## src/rtl/mem_stall_bridge.sv

```systemverilog
// mem_stall_bridge
//   Bridges a stalling CPU with separate data and instruction ports onto a
//   single valid/ready memory request channel with a one-cycle completion
//   pulse. A data access is always issued before an instruction access
//   sampled on the same edge. The CPU is frozen through `stall` while any
//   access is outstanding.
//
// Ports
//   clk, rst                      clock, asynchronous active-high reset
//   dcache_* (addr/we/re/din)     CPU data port request
//   icache_* (addr/we/re/din)     CPU instruction port request
//   dcache_dout, instruction      registered read results
//   stall                         CPU freeze, decoded from state only
//   mem_req_*                     memory request channel (valid/ready)
//   mem_resp_valid, mem_resp_data memory completion pulse and read data
module mem_stall_bridge #(
    parameter int unsigned ADDR_W    = 32,
    parameter logic [31:0] BOOT_DOUT = 32'h0
) (
    input  logic              clk,
    input  logic              rst,
    input  logic [31:0]       dcache_addr,
    input  logic [3:0]        dcache_we,
    input  logic              dcache_re,
    input  logic [31:0]       dcache_din,
    input  logic [31:0]       icache_addr,
    input  logic [3:0]        icache_we,
    input  logic              icache_re,
    input  logic [31:0]       icache_din,
    output logic [31:0]       dcache_dout,
    output logic [31:0]       instruction,
    output logic              stall,
    output logic              mem_req_valid,
    input  logic              mem_req_ready,
    output logic              mem_req_rnw,
    output logic [ADDR_W-1:0] mem_req_addr,
    output logic [31:0]       mem_req_wdata,
    output logic [3:0]        mem_req_mask,
    input  logic              mem_resp_valid,
    input  logic [31:0]       mem_resp_data
);

    typedef enum logic [2:0] {
        StIdle,
        StDReq,
        StDWait,
        StIReq,
        StIWait,
        StResp
    } state_e;

    state_e state_q, state_d;

    // Request fields currently presented on the memory channel.
    logic              req_rnw_q, req_rnw_d;
    logic [ADDR_W-1:0] req_addr_q, req_addr_d;
    logic [31:0]       req_wdata_q, req_wdata_d;
    logic [3:0]        req_mask_q, req_mask_d;

    // Instruction access held back while the data access completes.
    logic              i_pend_q, i_pend_d;
    logic              i_rnw_q, i_rnw_d;
    logic [ADDR_W-1:0] i_addr_q, i_addr_d;
    logic [31:0]       i_wdata_q, i_wdata_d;
    logic [3:0]        i_mask_q, i_mask_d;

    logic [31:0]       dout_q, dout_d;
    logic [31:0]       instr_q, instr_d;

    logic              d_req, i_req;
    logic              d_rnw, i_rnw;
    logic [3:0]        d_mask, i_mask;
    logic [ADDR_W-1:0] d_addr, i_addr;

    assign d_req  = dcache_re | (|dcache_we);
    assign i_req  = icache_re | (|icache_we);

    // Any nonzero byte enable makes the access a write, even with re high.
    assign d_rnw  = ~(|dcache_we);
    assign i_rnw  = ~(|icache_we);
    assign d_mask = d_rnw ? 4'hF : dcache_we;
    assign i_mask = i_rnw ? 4'hF : icache_we;
    assign d_addr = {dcache_addr[ADDR_W-1:2], 2'b00};
    assign i_addr = {icache_addr[ADDR_W-1:2], 2'b00};

    always_comb begin
        state_d     = state_q;
        req_rnw_d   = req_rnw_q;
        req_addr_d  = req_addr_q;
        req_wdata_d = req_wdata_q;
        req_mask_d  = req_mask_q;
        i_pend_d    = i_pend_q;
        i_rnw_d     = i_rnw_q;
        i_addr_d    = i_addr_q;
        i_wdata_d   = i_wdata_q;
        i_mask_d    = i_mask_q;
        dout_d      = dout_q;
        instr_d     = instr_q;

        unique case (state_q)
            StIdle, StResp: begin
                if (d_req) begin
                    state_d     = StDReq;
                    req_rnw_d   = d_rnw;
                    req_addr_d  = d_addr;
                    req_wdata_d = dcache_din;
                    req_mask_d  = d_mask;
                    i_pend_d    = i_req;
                    i_rnw_d     = i_rnw;
                    i_addr_d    = i_addr;
                    i_wdata_d   = icache_din;
                    i_mask_d    = i_mask;
                end else if (i_req) begin
                    state_d     = StIReq;
                    req_rnw_d   = i_rnw;
                    req_addr_d  = i_addr;
                    req_wdata_d = icache_din;
                    req_mask_d  = i_mask;
                    i_pend_d    = 1'b0;
                end else begin
                    state_d     = StIdle;
                    i_pend_d    = 1'b0;
                end
            end
            StDReq: begin
                if (mem_req_ready) state_d = StDWait;
            end
            StDWait: begin
                if (mem_resp_valid) begin
                    if (req_rnw_q) dout_d = mem_resp_data;
                    if (i_pend_q) begin
                        // Chain straight into the held instruction access.
                        state_d     = StIReq;
                        req_rnw_d   = i_rnw_q;
                        req_addr_d  = i_addr_q;
                        req_wdata_d = i_wdata_q;
                        req_mask_d  = i_mask_q;
                        i_pend_d    = 1'b0;
                    end else begin
                        state_d = StResp;
                    end
                end
            end
            StIReq: begin
                if (mem_req_ready) state_d = StIWait;
            end
            StIWait: begin
                if (mem_resp_valid) begin
                    if (req_rnw_q) instr_d = mem_resp_data;
                    state_d = StResp;
                end
            end
            default: state_d = StIdle;
        endcase
    end

    always_ff @(posedge clk or posedge rst) begin
        if (rst) begin
            state_q     <= StIdle;
            req_rnw_q   <= 1'b1;
            req_addr_q  <= '0;
            req_wdata_q <= '0;
            req_mask_q  <= '0;
            i_pend_q    <= 1'b0;
            i_rnw_q     <= 1'b1;
            i_addr_q    <= '0;
            i_wdata_q   <= '0;
            i_mask_q    <= '0;
            dout_q      <= BOOT_DOUT;
            instr_q     <= BOOT_DOUT;
        end else begin
            state_q     <= state_d;
            req_rnw_q   <= req_rnw_d;
            req_addr_q  <= req_addr_d;
            req_wdata_q <= req_wdata_d;
            req_mask_q  <= req_mask_d;
            i_pend_q    <= i_pend_d;
            i_rnw_q     <= i_rnw_d;
            i_addr_q    <= i_addr_d;
            i_wdata_q   <= i_wdata_d;
            i_mask_q    <= i_mask_d;
            dout_q      <= dout_d;
            instr_q     <= instr_d;
        end
    end

    // Outputs depend on registers only; no input reaches them combinationally.
    assign mem_req_valid = (state_q == StDReq) || (state_q == StIReq);
    assign stall         = (state_q == StDReq) || (state_q == StDWait) ||
                           (state_q == StIReq) || (state_q == StIWait);
    assign mem_req_rnw   = req_rnw_q;
    assign mem_req_addr  = req_addr_q;
    assign mem_req_wdata = req_wdata_q;
    assign mem_req_mask  = req_mask_q;
    assign dcache_dout   = dout_q;
    assign instruction   = instr_q;

endmodule

```

## config.mk

```make
export PLATFORM = asap7
export DESIGN_NAME = mem_stall_bridge
export DESIGN_NICKNAME = d
export VERILOG_FILES = /design/src/rtl/mem_stall_bridge.sv
export SDC_FILE = /design/constraint.sdc
export NUM_CORES = 1
export LEC_CHECK = 0
export BUFFER_PORTS_ARGS = -buffer_cell BUFx2_ASAP7_75t_R
export CORE_MARGIN = 1.2
export CORE_UTILIZATION = 50
export CORNER = TC
export DETAILED_ROUTE_END_ITERATION = 6
export GPL_TIMING_DRIVEN = 0
export PLACE_DENSITY_LB_ADDON = 0.05
export RECOVER_POWER = 100
export SYNTH_ARGS = -nofsm -noshare
export SYNTH_HDL_FRONTEND = slang
export SYNTH_SLANG_ARGS = --single-unit
```

## constraint.sdc

```tcl
# times in ps, capacitances in fF
create_clock -name clk -period 1810 [get_ports clk]
set_input_delay 181 -clock clk [delete_from_list [all_inputs] [get_ports clk]]
set_output_delay 181 -clock clk [all_outputs]
set_load 0.5 [all_outputs]
```

Yosys cells after proc, flatten, opt, wreduce, memory -nomap -nowiden

Index checks and enable logic that the tools add are counted.

Memories kept: 0
Bits in writable memories: 0
Memory bits (read-only): 0
Bits of input ports: 174
Logic and storage cells: 75
Output and inout bits: 135
Latch bits: 0
Flip-flop bits (word level): 204

Shift-type cells: 0
Reduce and logical (&&, ||, !) cells: 15
Mux-type cells: 33
$add $sub $neg: 0
Eq/ne operators: 11
$lt $le $gt $ge: 0
Divide/modulo/power cells: 0
Bitwise gates (word level): 4
Multiply operators: 0

Operator list:

| cell                 | number |
|---|---|
| $mux W32             | 8 |
| $pmux W32 S2         | 2 |
| $mux W4              | 6 |
| $mux W3              | 5 |
| $pmux W3 S5          | 1 |
| $ne A2 B2 Y1 const B | 5 |
| $pmux W4 S2          | 1 |
| $reduce_and A4 Y1    | 2 |
| $reduce_or A4 Y1     | 2 |
| $eq A3 B2 Y1 const B | 2 |
| $eq A3 B3 Y1 const B | 2 |
| $mux W1              | 6 |
| $reduce_and A3 Y1    | 2 |
| $logic_or A1 B1 Y1   | 4 |
| $mux W2              | 2 |
| $pmux W1 S2          | 2 |
| $reduce_and A2 Y1    | 2 |
| $eq A3 B1 Y1 const B | 1 |
| $logic_not A3 Y1     | 1 |
| $ne A3 B3 Y1 const B | 1 |
| $not A1 Y1           | 2 |
| $or A1 B1 Y1         | 2 |
| $reduce_bool A2 Y1   | 1 |
| $reduce_or A2 Y1     | 1 |

Logic depth before layout (Yosys ltp)

Gate-level depths: netlist of run 1.

Word-level depth: 5
Depth in mapped cells: 9
Gate-level depth less buffers: 5

Least setup slack after synthesis of run 1

Ideal clock, no wire load.

Kind: in2reg
Start point: in dcache_we[3]
End point: reg req_addr_q[10], in the netlist mem_req_addr[10]
Arrival: 397.0 ps
Cell stages on the path: 7
Setup slack: 1386.1 ps
Cell sequence: OR4x1 -> NOR2x1 -> AND4x2 -> BUFx6f -> NOR2x2 -> BUFx12f -> OAI21x1

Longest elaborated chain between the ends: 4
Elaborated cells between the ends (all ways): 6

Ends and longest elaborated chain:

| item                                                               | line | RTL |
|---|---|---|
| start: declaration                                                 | 23   | `input logic [3:0] dcache_we,` |
| $reduce_or A4 Y1 (*)                                               | 75   | `assign d_req = dcache_re \| (\|dcache_we);` |
| $or A1 B1 Y1 (*)                                                   | 75   |  |
| $ne A3 B3 Y1 (no line) / $mux W32 (equally long branches)          | -    |  |
| $reduce_and A4 Y1 (no line) / $pmux W32 S2 (equally long branches) | -    |  |
| end signal: assignment                                             | 174  | `req_addr_q <= req_addr_d;` |
| end: declaration                                                   | 56   | `logic [ADDR_W-1:0] req_addr_q, req_addr_d;` |

Mark *: on every way between the ends. The rest lies on a longest branch, timed or not.
A chain may end at the register's enable or synchronous reset.

==> impl_metrics.env, run 1 <==
export IMPL_synthFlopType="DFFASRHQNx1"
export IMPL_cp_max_fo=56
export IMPL_syn_to_final_growth_pct=25.6
export IMPL_end_kind="asynchronous set/reset pin"
export IMPL_final_nets=1844
export IMPL_die_area_um2=405
export IMPL_yosysTopAreaCellShare=0.487
export IMPL_status="complete, no violations"
export IMPL_finClkSkew_ps=8.22
export IMPL_max_clock_path_buffers=3
export IMPL_swShare=0.349
export IMPL_drt_wl_total_mm=3.88
export IMPL_p_sw_w=0.000264
export IMPL_intPower_w=0.000492
export IMPL_drt_iter0_markers=283
export IMPL_holdBufCountCts=0
export IMPL_finalWeightedCongestion=0.551
export IMPL_ys_ff_latch=202
export IMPL_grt_pass1_wl_mm=5.97
export IMPL_hpwl_mm=2.94
export IMPL_avgSynthCellArea_um2=0.138
export IMPL_drt_pass1_iterations=4
export IMPL_grt_overflow=0
export IMPL_grt_max_degree=57
export IMPL_detail_route_antenna_nets=0
export IMPL_ys_seq_area_frac=0.487
export IMPL_start_util=0.507
export IMPL_ys_warnings_count=1
export IMPL_die_w_um=20.1
export IMPL_wire_per_inst_um=2.13
export IMPL_final_area_um2=197
export IMPL_numCtsBuffers=25
export IMPL_insertion_delay_ps=97
export IMPL_tritoncts="done"
export IMPL_n_antenna_cell=0
export IMPL_power_frac_comb=0.471
export IMPL_syn_inst=1135
export IMPL_io_pins=309
export IMPL_postCtsSetupBuffers=0
export IMPL_synth_common_cells="INVx1, DFFASRHQNx1, NAND2x1"
export IMPL_grt_util_all_layers=0.113
export IMPL_fmax_ghz=1.88
export IMPL_num_vias=12002
export IMPL_min_path_type="reg2reg"
export IMPL_drive_gt1_frac=0.421
export IMPL_synth_most_common_cell="INVx1"
export IMPL_synthesis_area_um2=157
export IMPL_p_per_area_nw_per_um2=3830
export IMPL_vias_per_cell=6.61
export IMPL_cts_resized=0
export IMPL_regArea_um2=76.6
export IMPL_path_clk_slew_ps=16
export IMPL_worstMarginPinSlew_ps=287
export IMPL_cts_root_buf="BUFx4"
export IMPL_synth_top_area_cell="DFFASRHQNx1"
export IMPL_cap_viol_max_count=0
export IMPL_worst_r2r_setup_slack_ps=1416
export IMPL_worstSetupStartpointType="primary input"
export IMPL_leakagePower_nw=139
export IMPL_rsz0062_at_grt="false"
export IMPL_fin_crit_sh=0.294
export IMPL_ys_async_sr_fraction=1.00
export IMPL_setup_viol=0
export IMPL_cp_arrival_ps=591
export IMPL_final_util=0.637
export IMPL_num_rows=65
export IMPL_min_period_ps=532
export IMPL_fin_tns_setup_ps=0
export IMPL_cts_sinks=202
export IMPL_n_fill_cell=1784
export IMPL_critical_path_class="in2async"
export IMPL_die_h_um=20.1
export IMPL_slew_viol_final=0
export IMPL_finalHoldViolations=0
export IMPL_coreArea_um2=310
export IMPL_grt_pass1_vias=11418
export IMPL_yosysUniqueCellTypes=29
export IMPL_placed_area_um2=194
export IMPL_ir_drop_uv=805
export IMPL_clockPowerShare=0.156
export IMPL_multi_input_area_um2=63.9
export IMPL_power_frac_seq=0.373
export IMPL_port_buffers=302
export IMPL_h_tree_depth=1
export IMPL_drc=0
export IMPL_critical_path_required_ps=1869
export IMPL_slew_headroom=0.105
export IMPL_synth_area_leaders="DFFASRHQNx1, NAND2x1, OA21x2"
-- cells in the final DEF, fill, tap and decap left out, types with 4 or more instances in the layout --
cell and count:
AND2x2 66, OR2x2 4, BUFx8 25, INVx1 205, NAND2x1 192, AO32x1 8, DFFASRHQNx1 202, OAI21x1 66
AND3x1 4, AO21x1 4, BUFx10 8, OR4x1 66, OA211x2 64, OA21x2 140, OR3x1 15, BUFx2 392
TIEHIx1 202
-- layer usage --
metal | wire, um | GRT usage | share of wire
M2 | 1410 | 0.263 | 0.36
M3 | 1810 | 0.221 | 0.47
M4 | 428 | 0.0341 | 0.11
M5 | 225 | 0.0389 | 0.058
M6 | 0 | 0 | 0
M7 | 0 | 0 | 0
-- metrics by stage --
stage / hold slack, ps / cells / setup slack, ps / power [W]
2_1_floorplan: 54.8 / 1337 / 860 / 0.000566
3_3_place_gp: 56.1 / 1769 / 620 / 0.000657
3_5_place_dp: 56.6 / 1773 / 1321 / 0.000660
4_1_cts: 56.4 / 1816 / 1336 / 0.000777
5_1_grt: 56.9 / 1816 / 1248 / 0.000785
6_report: 55.7 / 1816 / 1278 / 0.000756
-- worst paths after layout --
path	cells past startpoint	to	start
min in group asynchronous	2	mem_req_wdata[13]$_DFFE_PP0P_	rst
max reg2reg	8	mem_req_wdata[24]$_DFFE_PP0P_	state_q[0]$_DFFE_PP0P_
min	1	mem_req_wdata[14]$_DFFE_PP0P_	mem_req_wdata[14]$_DFFE_PP0P_
max	4	mem_req_rnw$_DFFE_PP1P_	rst
max in group clk	4	stall	state_q[0]$_DFFE_PP0P_
min reg2reg	1	mem_req_wdata[14]$_DFFE_PP0P_	mem_req_wdata[14]$_DFFE_PP0P_
-- power by group through the flow --
stage               clock (W)  combinational [W]  sequential, W
finish               0.000118           0.000356       0.000282
global route         0.000123           0.000376       0.000286
CTS                  0.000119           0.000377       0.000282
detailed placement          0           0.000375       0.000284
global placement            0           0.000372       0.000286
floorplan                   0           0.000286       0.000280
-- worst max-delay path, stage by stage --
cell and delay [ps]:
BUFx2 15, INVx1 110, BUFx2 112, BUFx2 125
-- flip-flops by register name, summed over array words and instances, names as in the netlist --
signal	flops
mem_req_addr	30
state_q	3
i_pend_q	1
mem_req_mask	4
instruction	32
i_wdata_q	32
dcache_dout	32
i_mask_q	4
mem_req_rnw	1
i_rnw_q	1
mem_req_wdata	32
i_addr_q	30
-- kinds of logic after synthesis --
| logic type | Yosys count | share of synthesized area |
|---|---|---|
| compound gates | 285 | 0.198 |
| flops | 202 | 0.487 |
| buf+inv | 288 | 0.105 |
| other cells | 2 | 0.000557 |
| xor+xnor | 3 | 0.00315 |
| simple gates | 355 | 0.206 |
-- cell type report --
type | count | share of cell area
well taps | 130 | 0.0192
clock inverters | 1 | 0.000369
inverters | 206 | 0.0458
repair buffers | 306 | 0.113
flip-flops and latches | 202 | 0.388
clock buffers | 42 | 0.0342
plain buffers | 82 | 0.0310
multi-input cells | 643 | 0.324
tie cells | 204 | 0.0452
No activity file was read; power rests on OpenSTA's default activity.
==> run 2, diff against run 1 <==
--- a/config.mk
+++ b/config.mk
@@ -5,6 +5,7 @@
 export SDC_FILE = /design/constraint.sdc
 export NUM_CORES = 1
 export LEC_CHECK = 0
+export ABC_AREA = 1
 export BUFFER_PORTS_ARGS = -buffer_cell BUFx2_ASAP7_75t_R
 export CORE_MARGIN = 1.2
 export CORE_UTILIZATION = 50
==> constraint.sdc (replaced) <==
# times in ps, capacitances in fF
create_clock -name clk -period 475 [get_ports clk]
set_input_delay 47.5 -clock clk [delete_from_list [all_inputs] [get_ports clk]]
set_output_delay 47.5 -clock clk [all_outputs]
set_load 0.5 [all_outputs]
==> run 2 against run 1 <==
The run now ends with slew limit unresolved. Largest cell class unchanged. Hold slack got worse by 51 ps. Utilization rose by 5.6 points. Via count rose by 16%. Combinational power increased to 4.3 times the previous value. Critical endpoint is now mem_req_wdata[8]$_DFFE_PP0P_. Final cell count increased by 23%. Design area is 16% higher. Clock power rose to 3.6 times the previous value. Clock skew rose by 0.48 ps. Highest routed layer is now M7. Power rose to 3.9 times the previous value. Die area is 6.0% higher.
==> impl_metrics.env, run 2 <==
export IMPL_yosysUniqueCellTypes=28
export IMPL_drc=0
export IMPL_finClkSkew_ps=8.71
export IMPL_cap_viol_max_count=0
export IMPL_leakagePower_nw=163
export IMPL_start_util=0.508
export IMPL_rsz0062_at_grt="false"
export IMPL_fin_tns_setup_ps=0
export IMPL_synth_area_leaders="DFFASRHQNx1, NAND2x1, OAI21x1"
export IMPL_crit_buf_inv=4
export IMPL_synth_common_cells="INVx1, DFFASRHQNx1, NAND2x1"
export IMPL_synthFlopType="DFFASRHQNx1"
export IMPL_cts_root_buf="BUFx4"
export IMPL_ir_drop_uv=4430
export IMPL_synth_most_common_cell="INVx1"
export IMPL_syn_inst=1272
export IMPL_hold_path_depth=4
export IMPL_io_pins=309
export IMPL_finalWeightedCongestion=0.564
export IMPL_end_kind="flip-flop"
export IMPL_h_tree_depth=1
export IMPL_max_clock_path_buffers=3
export IMPL_grt_util_all_layers=0.119
export IMPL_critical_path_class="reg2reg"
export IMPL_min_path_type="in2reg"
export IMPL_wl_m3_mm=2.09
export IMPL_critical_path_startpoint="state_q[2]$_DFFE_PP0P_"
export IMPL_top_layer="M7"
export IMPL_syn_to_final_growth_pct=36.4
export IMPL_hp_start="icache_din[16]"
export IMPL_final_util=0.693
export IMPL_hpwl_mm=3.06
export IMPL_cp_max_fo=10
export IMPL_numCtsBuffers=26
export IMPL_worst_r2r_setup_slack_ps=86
export IMPL_cp_arrival_ps=464
export IMPL_drive_gt1_frac=0.370
export IMPL_ys_ff_latch=202
export IMPL_critPathTopFamily="buffers and inverters"
export IMPL_worstMarginPinSlew_ps=355
export IMPL_intPower_w=0.00179
export IMPL_final_nets=2251
export IMPL_num_vias=13910
export IMPL_num_rows=67
export IMPL_reg2reg_depth=10
export IMPL_postCtsSetupBuffers=0
export IMPL_postLayoutSetupSlackWorst_ps=86.1
export IMPL_status="finished, violations left"
export IMPL_drt_wl_total_mm=4.32
export IMPL_wl_m4_um=453
export IMPL_grt_pass1_vias=13071
export IMPL_coreArea_um2=330
export IMPL_vias_per_cell=6.25
export IMPL_synth_top_area_cell="DFFASRHQNx1"
export IMPL_port_buffers=302
export IMPL_cts_sinks=202
export IMPL_p_per_area_nw_per_um2=12700
export IMPL_grt_pass1_wl_mm=6.71
export IMPL_critical_path_required_ps=550
export IMPL_detail_route_antenna_nets=0
export IMPL_swShare=0.388
export IMPL_setup_viol=0
export IMPL_wire_per_inst_um=1.94
export IMPL_worst_path_stages=10
export IMPL_power_frac_seq=0.328
export IMPL_slew_headroom=-0.108
export IMPL_grt_overflow=0
export IMPL_r2r_start="state_q[2]$_DFFE_PP0P_"
export IMPL_avgSynthCellArea_um2=0.132
export IMPL_critPathMaxStageDelay_ps=75
export IMPL_p_sw_w=0.00113
export IMPL_drt_pass1_iterations=4
export IMPL_die_area_um2=429
export IMPL_wl_m2_mm=1.55
export IMPL_min_period_ps=389
export IMPL_fmax_ghz=2.57
export IMPL_die_w_um=20.7
export IMPL_drt_iter0_markers=275
export IMPL_final_common_cell="BUFx2"
export IMPL_whs_ps=4.53
export IMPL_insertion_delay_ps=99
export IMPL_fin_crit_sh=0.819
export IMPL_ys_warnings_count=1
export IMPL_tritoncts="done"
export IMPL_slew_viol_final=36
export IMPL_ys_seq_area_frac=0.456
export IMPL_ys_async_sr_fraction=1.00
export IMPL_worstSetupStartpointType="flip-flop"
export IMPL_finalHoldViolations=0
export IMPL_cp_slowest_cell="DFFASRHQNx1"
export IMPL_mostFrequentLayoutCells="BUFx2, INVx1, NAND2x1, DFFASRHQNx1, TIEHIx1"
export IMPL_placed_area_um2=204
export IMPL_final_area_um2=229
export IMPL_synthesis_area_um2=168
export IMPL_clockPowerShare=0.146
export IMPL_cp_cell_sequence="INVx1, NOR2x2, NOR2x1, OAI21x1, AOI21x1, BUFx2, BUFx2, BUFx12f, OAI21x1, NAND2x1"
export IMPL_yosysTopAreaCellShare=0.456
export IMPL_n_antenna_cell=0
export IMPL_power_frac_comb=0.526
export IMPL_die_h_um=20.7
export IMPL_dp_slack_ps=158
export IMPL_violations="slew limit"
export IMPL_path_clk_slew_ps=15
export IMPL_grt_max_degree=65
==> run 2: path summary, 6_finish.rpt <==
path | end
worst min register to register | mem_req_mask[1]$_DFFE_PP0P_
worst max register to register | mem_req_wdata[8]$_DFFE_PP0P_
worst min-delay path | i_wdata_q[16]$_DFFE_PP0P_
min in group asynchronous | mem_req_addr[31]$_DFFE_PP0P_
max in group asynchronous | dcache_dout[19]$_DFFE_PP0P_
worst max-delay path | mem_req_wdata[8]$_DFFE_PP0P_
==> run 2: tightest hold or removal path, stage by stage <==
cell	delay, ps
BUFx2	15
BUFx2	19
AND3x1	17
AO21x1	17
==> run 2: layer usage <==
| metal | up-vias | track usage |
|---|---|---|
| M5 | 2 | 0.0362 |
| M2 | 7423 | 0.279 |
| M7 | - | 0 |
| M3 | 901 | 0.240 |
| M6 | 2 | 0 |
| M4 | 215 | 0.0276 |
| M1 | 5367 | - |
==> run 2: repair_timing <==
action                                  CTS  global route
gates resized for setup                   0             0
hold buffers                            223            47
endpoints found under the setup margin    0             0
hold endpoints to repair                235            64
==> run 2: logic make-up (layout without fill, tap and decap cells) <==
family / count (synthesis) / count (layout) / share of synthesized area
and+or+nand+nor: 426 / 426 / 0.226
AOI/OAI and AO/OA: 346 / 346 / 0.216
buffers and inverters: 295 / 912 / 0.100
DFF: 202 / 202 / 0.456
other: 2 / 204 / 0.000521
xor gates and xnor gates: 1 / 1 / 0.000955
==> run 2: through the flow <==
stage	total power, W	cells
finish	0.00292	2225
global route	0.00304	2225
CTS	0.00294	2178
detailed placement	0.00248	1913
global placement	0.00246	1910
floorplan	0.00213	1474
==> run 2: final cells by class <==
| cell class | count | area [um2] |
|---|---|---|
| multi-input combinational | 773 | 74.2 |
| clock inverter | 1 | 0.117 |
| clock buffer | 41 | 6.27 |
| fill | 1830 | 101 |
| tap | 134 | 3.91 |
| timing repair buffer | 575 | 42.6 |
| buffer | 87 | 7.17 |
| tie | 204 | 8.92 |
| inverter | 208 | 9.10 |
| sequential | 202 | 76.6 |
==> run 2: power groups by stage <==
stage | clock network, W | logic (W) | registers (W)
finish | 0.000426 | 0.00153 | 0.000956
detailed placement | 0 | 0.00151 | 0.000967
global placement | 0 | 0.00150 | 0.000967
floorplan | 0 | 0.00117 | 0.000957
global route | 0.000448 | 0.00162 | 0.000967
CTS | 0.000430 | 0.00156 | 0.000956
==> run 3, diff against run 2 <==
--- a/config.mk
+++ b/config.mk
@@ -5,7 +5,7 @@
 export SDC_FILE = /design/constraint.sdc
 export NUM_CORES = 1
 export LEC_CHECK = 0
-export ABC_AREA = 1
+export ABC_AREA = 0
 export BUFFER_PORTS_ARGS = -buffer_cell BUFx2_ASAP7_75t_R
 export CORE_MARGIN = 1.2
 export CORE_UTILIZATION = 50
==> constraint.sdc (replaced) <==
# times in ps, capacitances in fF
create_clock -name clk -period 380 [get_ports clk]
set_input_delay 38 -clock clk [delete_from_list [all_inputs] [get_ports clk]]
set_output_delay 38 -clock clk [all_outputs]
set_load 0.5 [all_outputs]
==> run 3 against run 2 <==
The flow now finishes without violations. Sequential cell count unchanged. Critical path depth shrank 2. Clock power increased by 26%. Non-clock buffer count grew 112. Power increased by 33%. Global-route usage rose by 0.78 points. Wire length grew 1.8%. First-iteration DRC count shrank 6.2%. Maximum frequency rose by 6.2%.
==> impl_metrics.env, run 3 (synthesis gave the netlist of run 1 again) <==
export IMPL_detail_route_antenna_nets=0
export IMPL_finClkSkew_ps=7.17
export IMPL_slew_headroom=0.189
export IMPL_grt_pass1_vias=13347
export IMPL_port_buffers=302
export IMPL_critPathMaxStageDelay_ps=73
export IMPL_drc=0
export IMPL_reg2reg_depth=8
export IMPL_critical_path_class="reg2reg"
export IMPL_drt_iter0_markers=258
export IMPL_coreArea_um2=310
export IMPL_num_rows=65
export IMPL_hp_start="dcache_addr[20]"
export IMPL_hold_end="mem_req_addr[20]$_DFFE_PP0P_"
export IMPL_worstReg2RegEnd="dcache_dout[11]$_DFFE_PP0P_"
export IMPL_fmax_ghz=2.73
export IMPL_cp_arrival_ps=442
export IMPL_mostFrequentLayoutCells="BUFx2, INVx1, DFFASRHQNx1, TIEHIx1, NAND2x1"
export IMPL_n_antenna_cell=0
export IMPL_hpwl_mm=2.90
export IMPL_hold_path_depth=5
export IMPL_wl_m2_mm=1.51
export IMPL_grt_max_degree=81
export IMPL_cp_slowest_cell="DFFASRHQNx1"
export IMPL_drt_wl_total_mm=4.40
export IMPL_die_w_um=20.1
export IMPL_cpMostUsedCell="BUFx2"
export IMPL_leakagePower_nw=168
export IMPL_worst_r2r_setup_slack_ps=14
export IMPL_critical_path_required_ps=456
export IMPL_syn_to_final_growth_pct=44.1
export IMPL_cts_resized=0
export IMPL_setup_viol=0
export IMPL_grt_overflow=0
export IMPL_final_common_cell="BUFx2"
export IMPL_finalWeightedCongestion=0.552
export IMPL_slew_viol_final=0
export IMPL_rsz0062_at_grt="false"
export IMPL_final_nets=2230
export IMPL_num_vias=14080
export IMPL_critical_path_startpoint="state_q[0]$_DFFE_PP0P_"
export IMPL_fin_crit_sh=0.963
export IMPL_cts_root_buf="BUFx4"
export IMPL_numCtsBuffers=25
export IMPL_die_area_um2=405
export IMPL_grt_util_all_layers=0.127
export IMPL_wire_per_inst_um=2.00
export IMPL_min_period_ps=366
export IMPL_cap_viol_max_count=0
export IMPL_dp_cells=1771
export IMPL_path_clk_slew_ps=16
export IMPL_h_tree_depth=1
export IMPL_worstMarginPinSlew_ps=260
export IMPL_postCtsSetupBuffers=0
export IMPL_n_fill_cell=1591
export IMPL_r2r_start="state_q[0]$_DFFE_PP0P_"
export IMPL_min_path_type="in2reg"
export IMPL_start_util=0.507
export IMPL_tritoncts="done"
export IMPL_cp_cell_sequence="INVx1, OR3x1, OR3x1, BUFx2, BUFx2, NAND2x1, OA21x2, BUFx2"
export IMPL_drive_gt1_frac=0.529
export IMPL_wl_m3_mm=2.18
export IMPL_cts_sinks=202
export IMPL_vias_per_cell=6.39
export IMPL_regArea_um2=76.6
export IMPL_insertion_delay_ps=97
export IMPL_worstSetupStartpointType="flip-flop"
export IMPL_grt_pass1_wl_mm=6.76
export IMPL_final_cells=2202
export IMPL_cp_max_fo=10
export IMPL_ir_drop_uv=4030
export IMPL_finalHoldViolations=0
export IMPL_fin_tns_setup_ps=0
export IMPL_end_kind="flip-flop"
export IMPL_io_pins=309
export IMPL_max_clock_path_buffers=3
export IMPL_p_per_area_nw_per_um2=17100
export IMPL_die_h_um=20.1
export IMPL_finalPower_w=0.00387
export IMPL_wl_m4_um=494
export IMPL_status="complete, no violations"
export IMPL_drt_pass1_iterations=4
export IMPL_multi_input_area_um2=63.9
-- run 3: cell count changes in the layout (fill, tap and decap cells not counted), sizes merged, moves of 63 or more --
cell | previous run | this run
OA21 | 0 | 140
AO21 | 141 | 4
OAI21 | 139 | 66
NOR2 | 84 | 3
BUF | 703 | 817
OA211 | 1 | 64
-- run 3: power by group --
| group | internal, W | total (W) | switching, W |
|---|---|---|---|
| registers | 0.00112 | 0.00134 | 0.000225 |
| logic | 0.00109 | 0.00199 | 0.000895 |
| clock network | 0.000311 | 0.000535 | 0.000224 |
-- run 3: cell type report --
type | count | share of cell area
plain buffers | 82 | 0.0308
clock buffers | 43 | 0.0281
inverters | 206 | 0.0400
multi-input cells | 643 | 0.282
flip-flops and latches | 202 | 0.338
well taps | 130 | 0.0167
tie cells | 204 | 0.0394
repair buffers | 692 | 0.224
-- run 3: per-stage QoR --
step	area, um2	setup slack, ps	hold slack (ps)	util
2_1_floorplan	166	73.6	48.7	-
3_3_place_gp	192	-35.0	56.2	0.619
3_5_place_dp	193	33.1	56.6	0.622
4_1_cts	225	18.7	0.0309	0.727
5_1_grt	226	3.59	0.110	0.731
6_report	226	13.9	3.14	0.731
-- run 3: per-layer routing --
metal	global-route usage	part of all wire	up-vias
M2	0.290	0.34	7533
M3	0.263	0.49	1059
M4	0.0285	0.11	197
M7	0	0	-
M1	-	-	5291
M5	0.0374	0.049	0
M6	0	0	0
-- run 3: worst max path at each step --
stage | end | depth (start not counted)
after floorplan | mem_req_addr[10]$_DFFE_PP0P_ | 7
after detailed placement | mem_req_wdata[5]$_DFFE_PP0P_ | 7
final | dcache_dout[11]$_DFFE_PP0P_ | 8
after global placement | i_rnw_q$_DFFE_PP1P_ | 2
after CTS | dcache_dout[11]$_DFFE_PP0P_ | 8
after global routing | mem_req_addr[20]$_DFFE_PP0P_ | 9
-- run 3: critical path: cells and delay by family, from the launching register on --
kind                   cells  cell delay (ps)
buffers and inverters      4              135
flip-flops                 1               73
AO/OA/AOI/OAI              1               23
AND/OR/NAND/NOR            3              105
-- run 3: repair_timing --
| action | 4_1_cts | 5_1_grt |
|---|---|---|
| hold buffers | 358 | 30 |
| endpoints found under the hold margin | 248 | 29 |
| setup endpoints to repair | 0 | 0 |
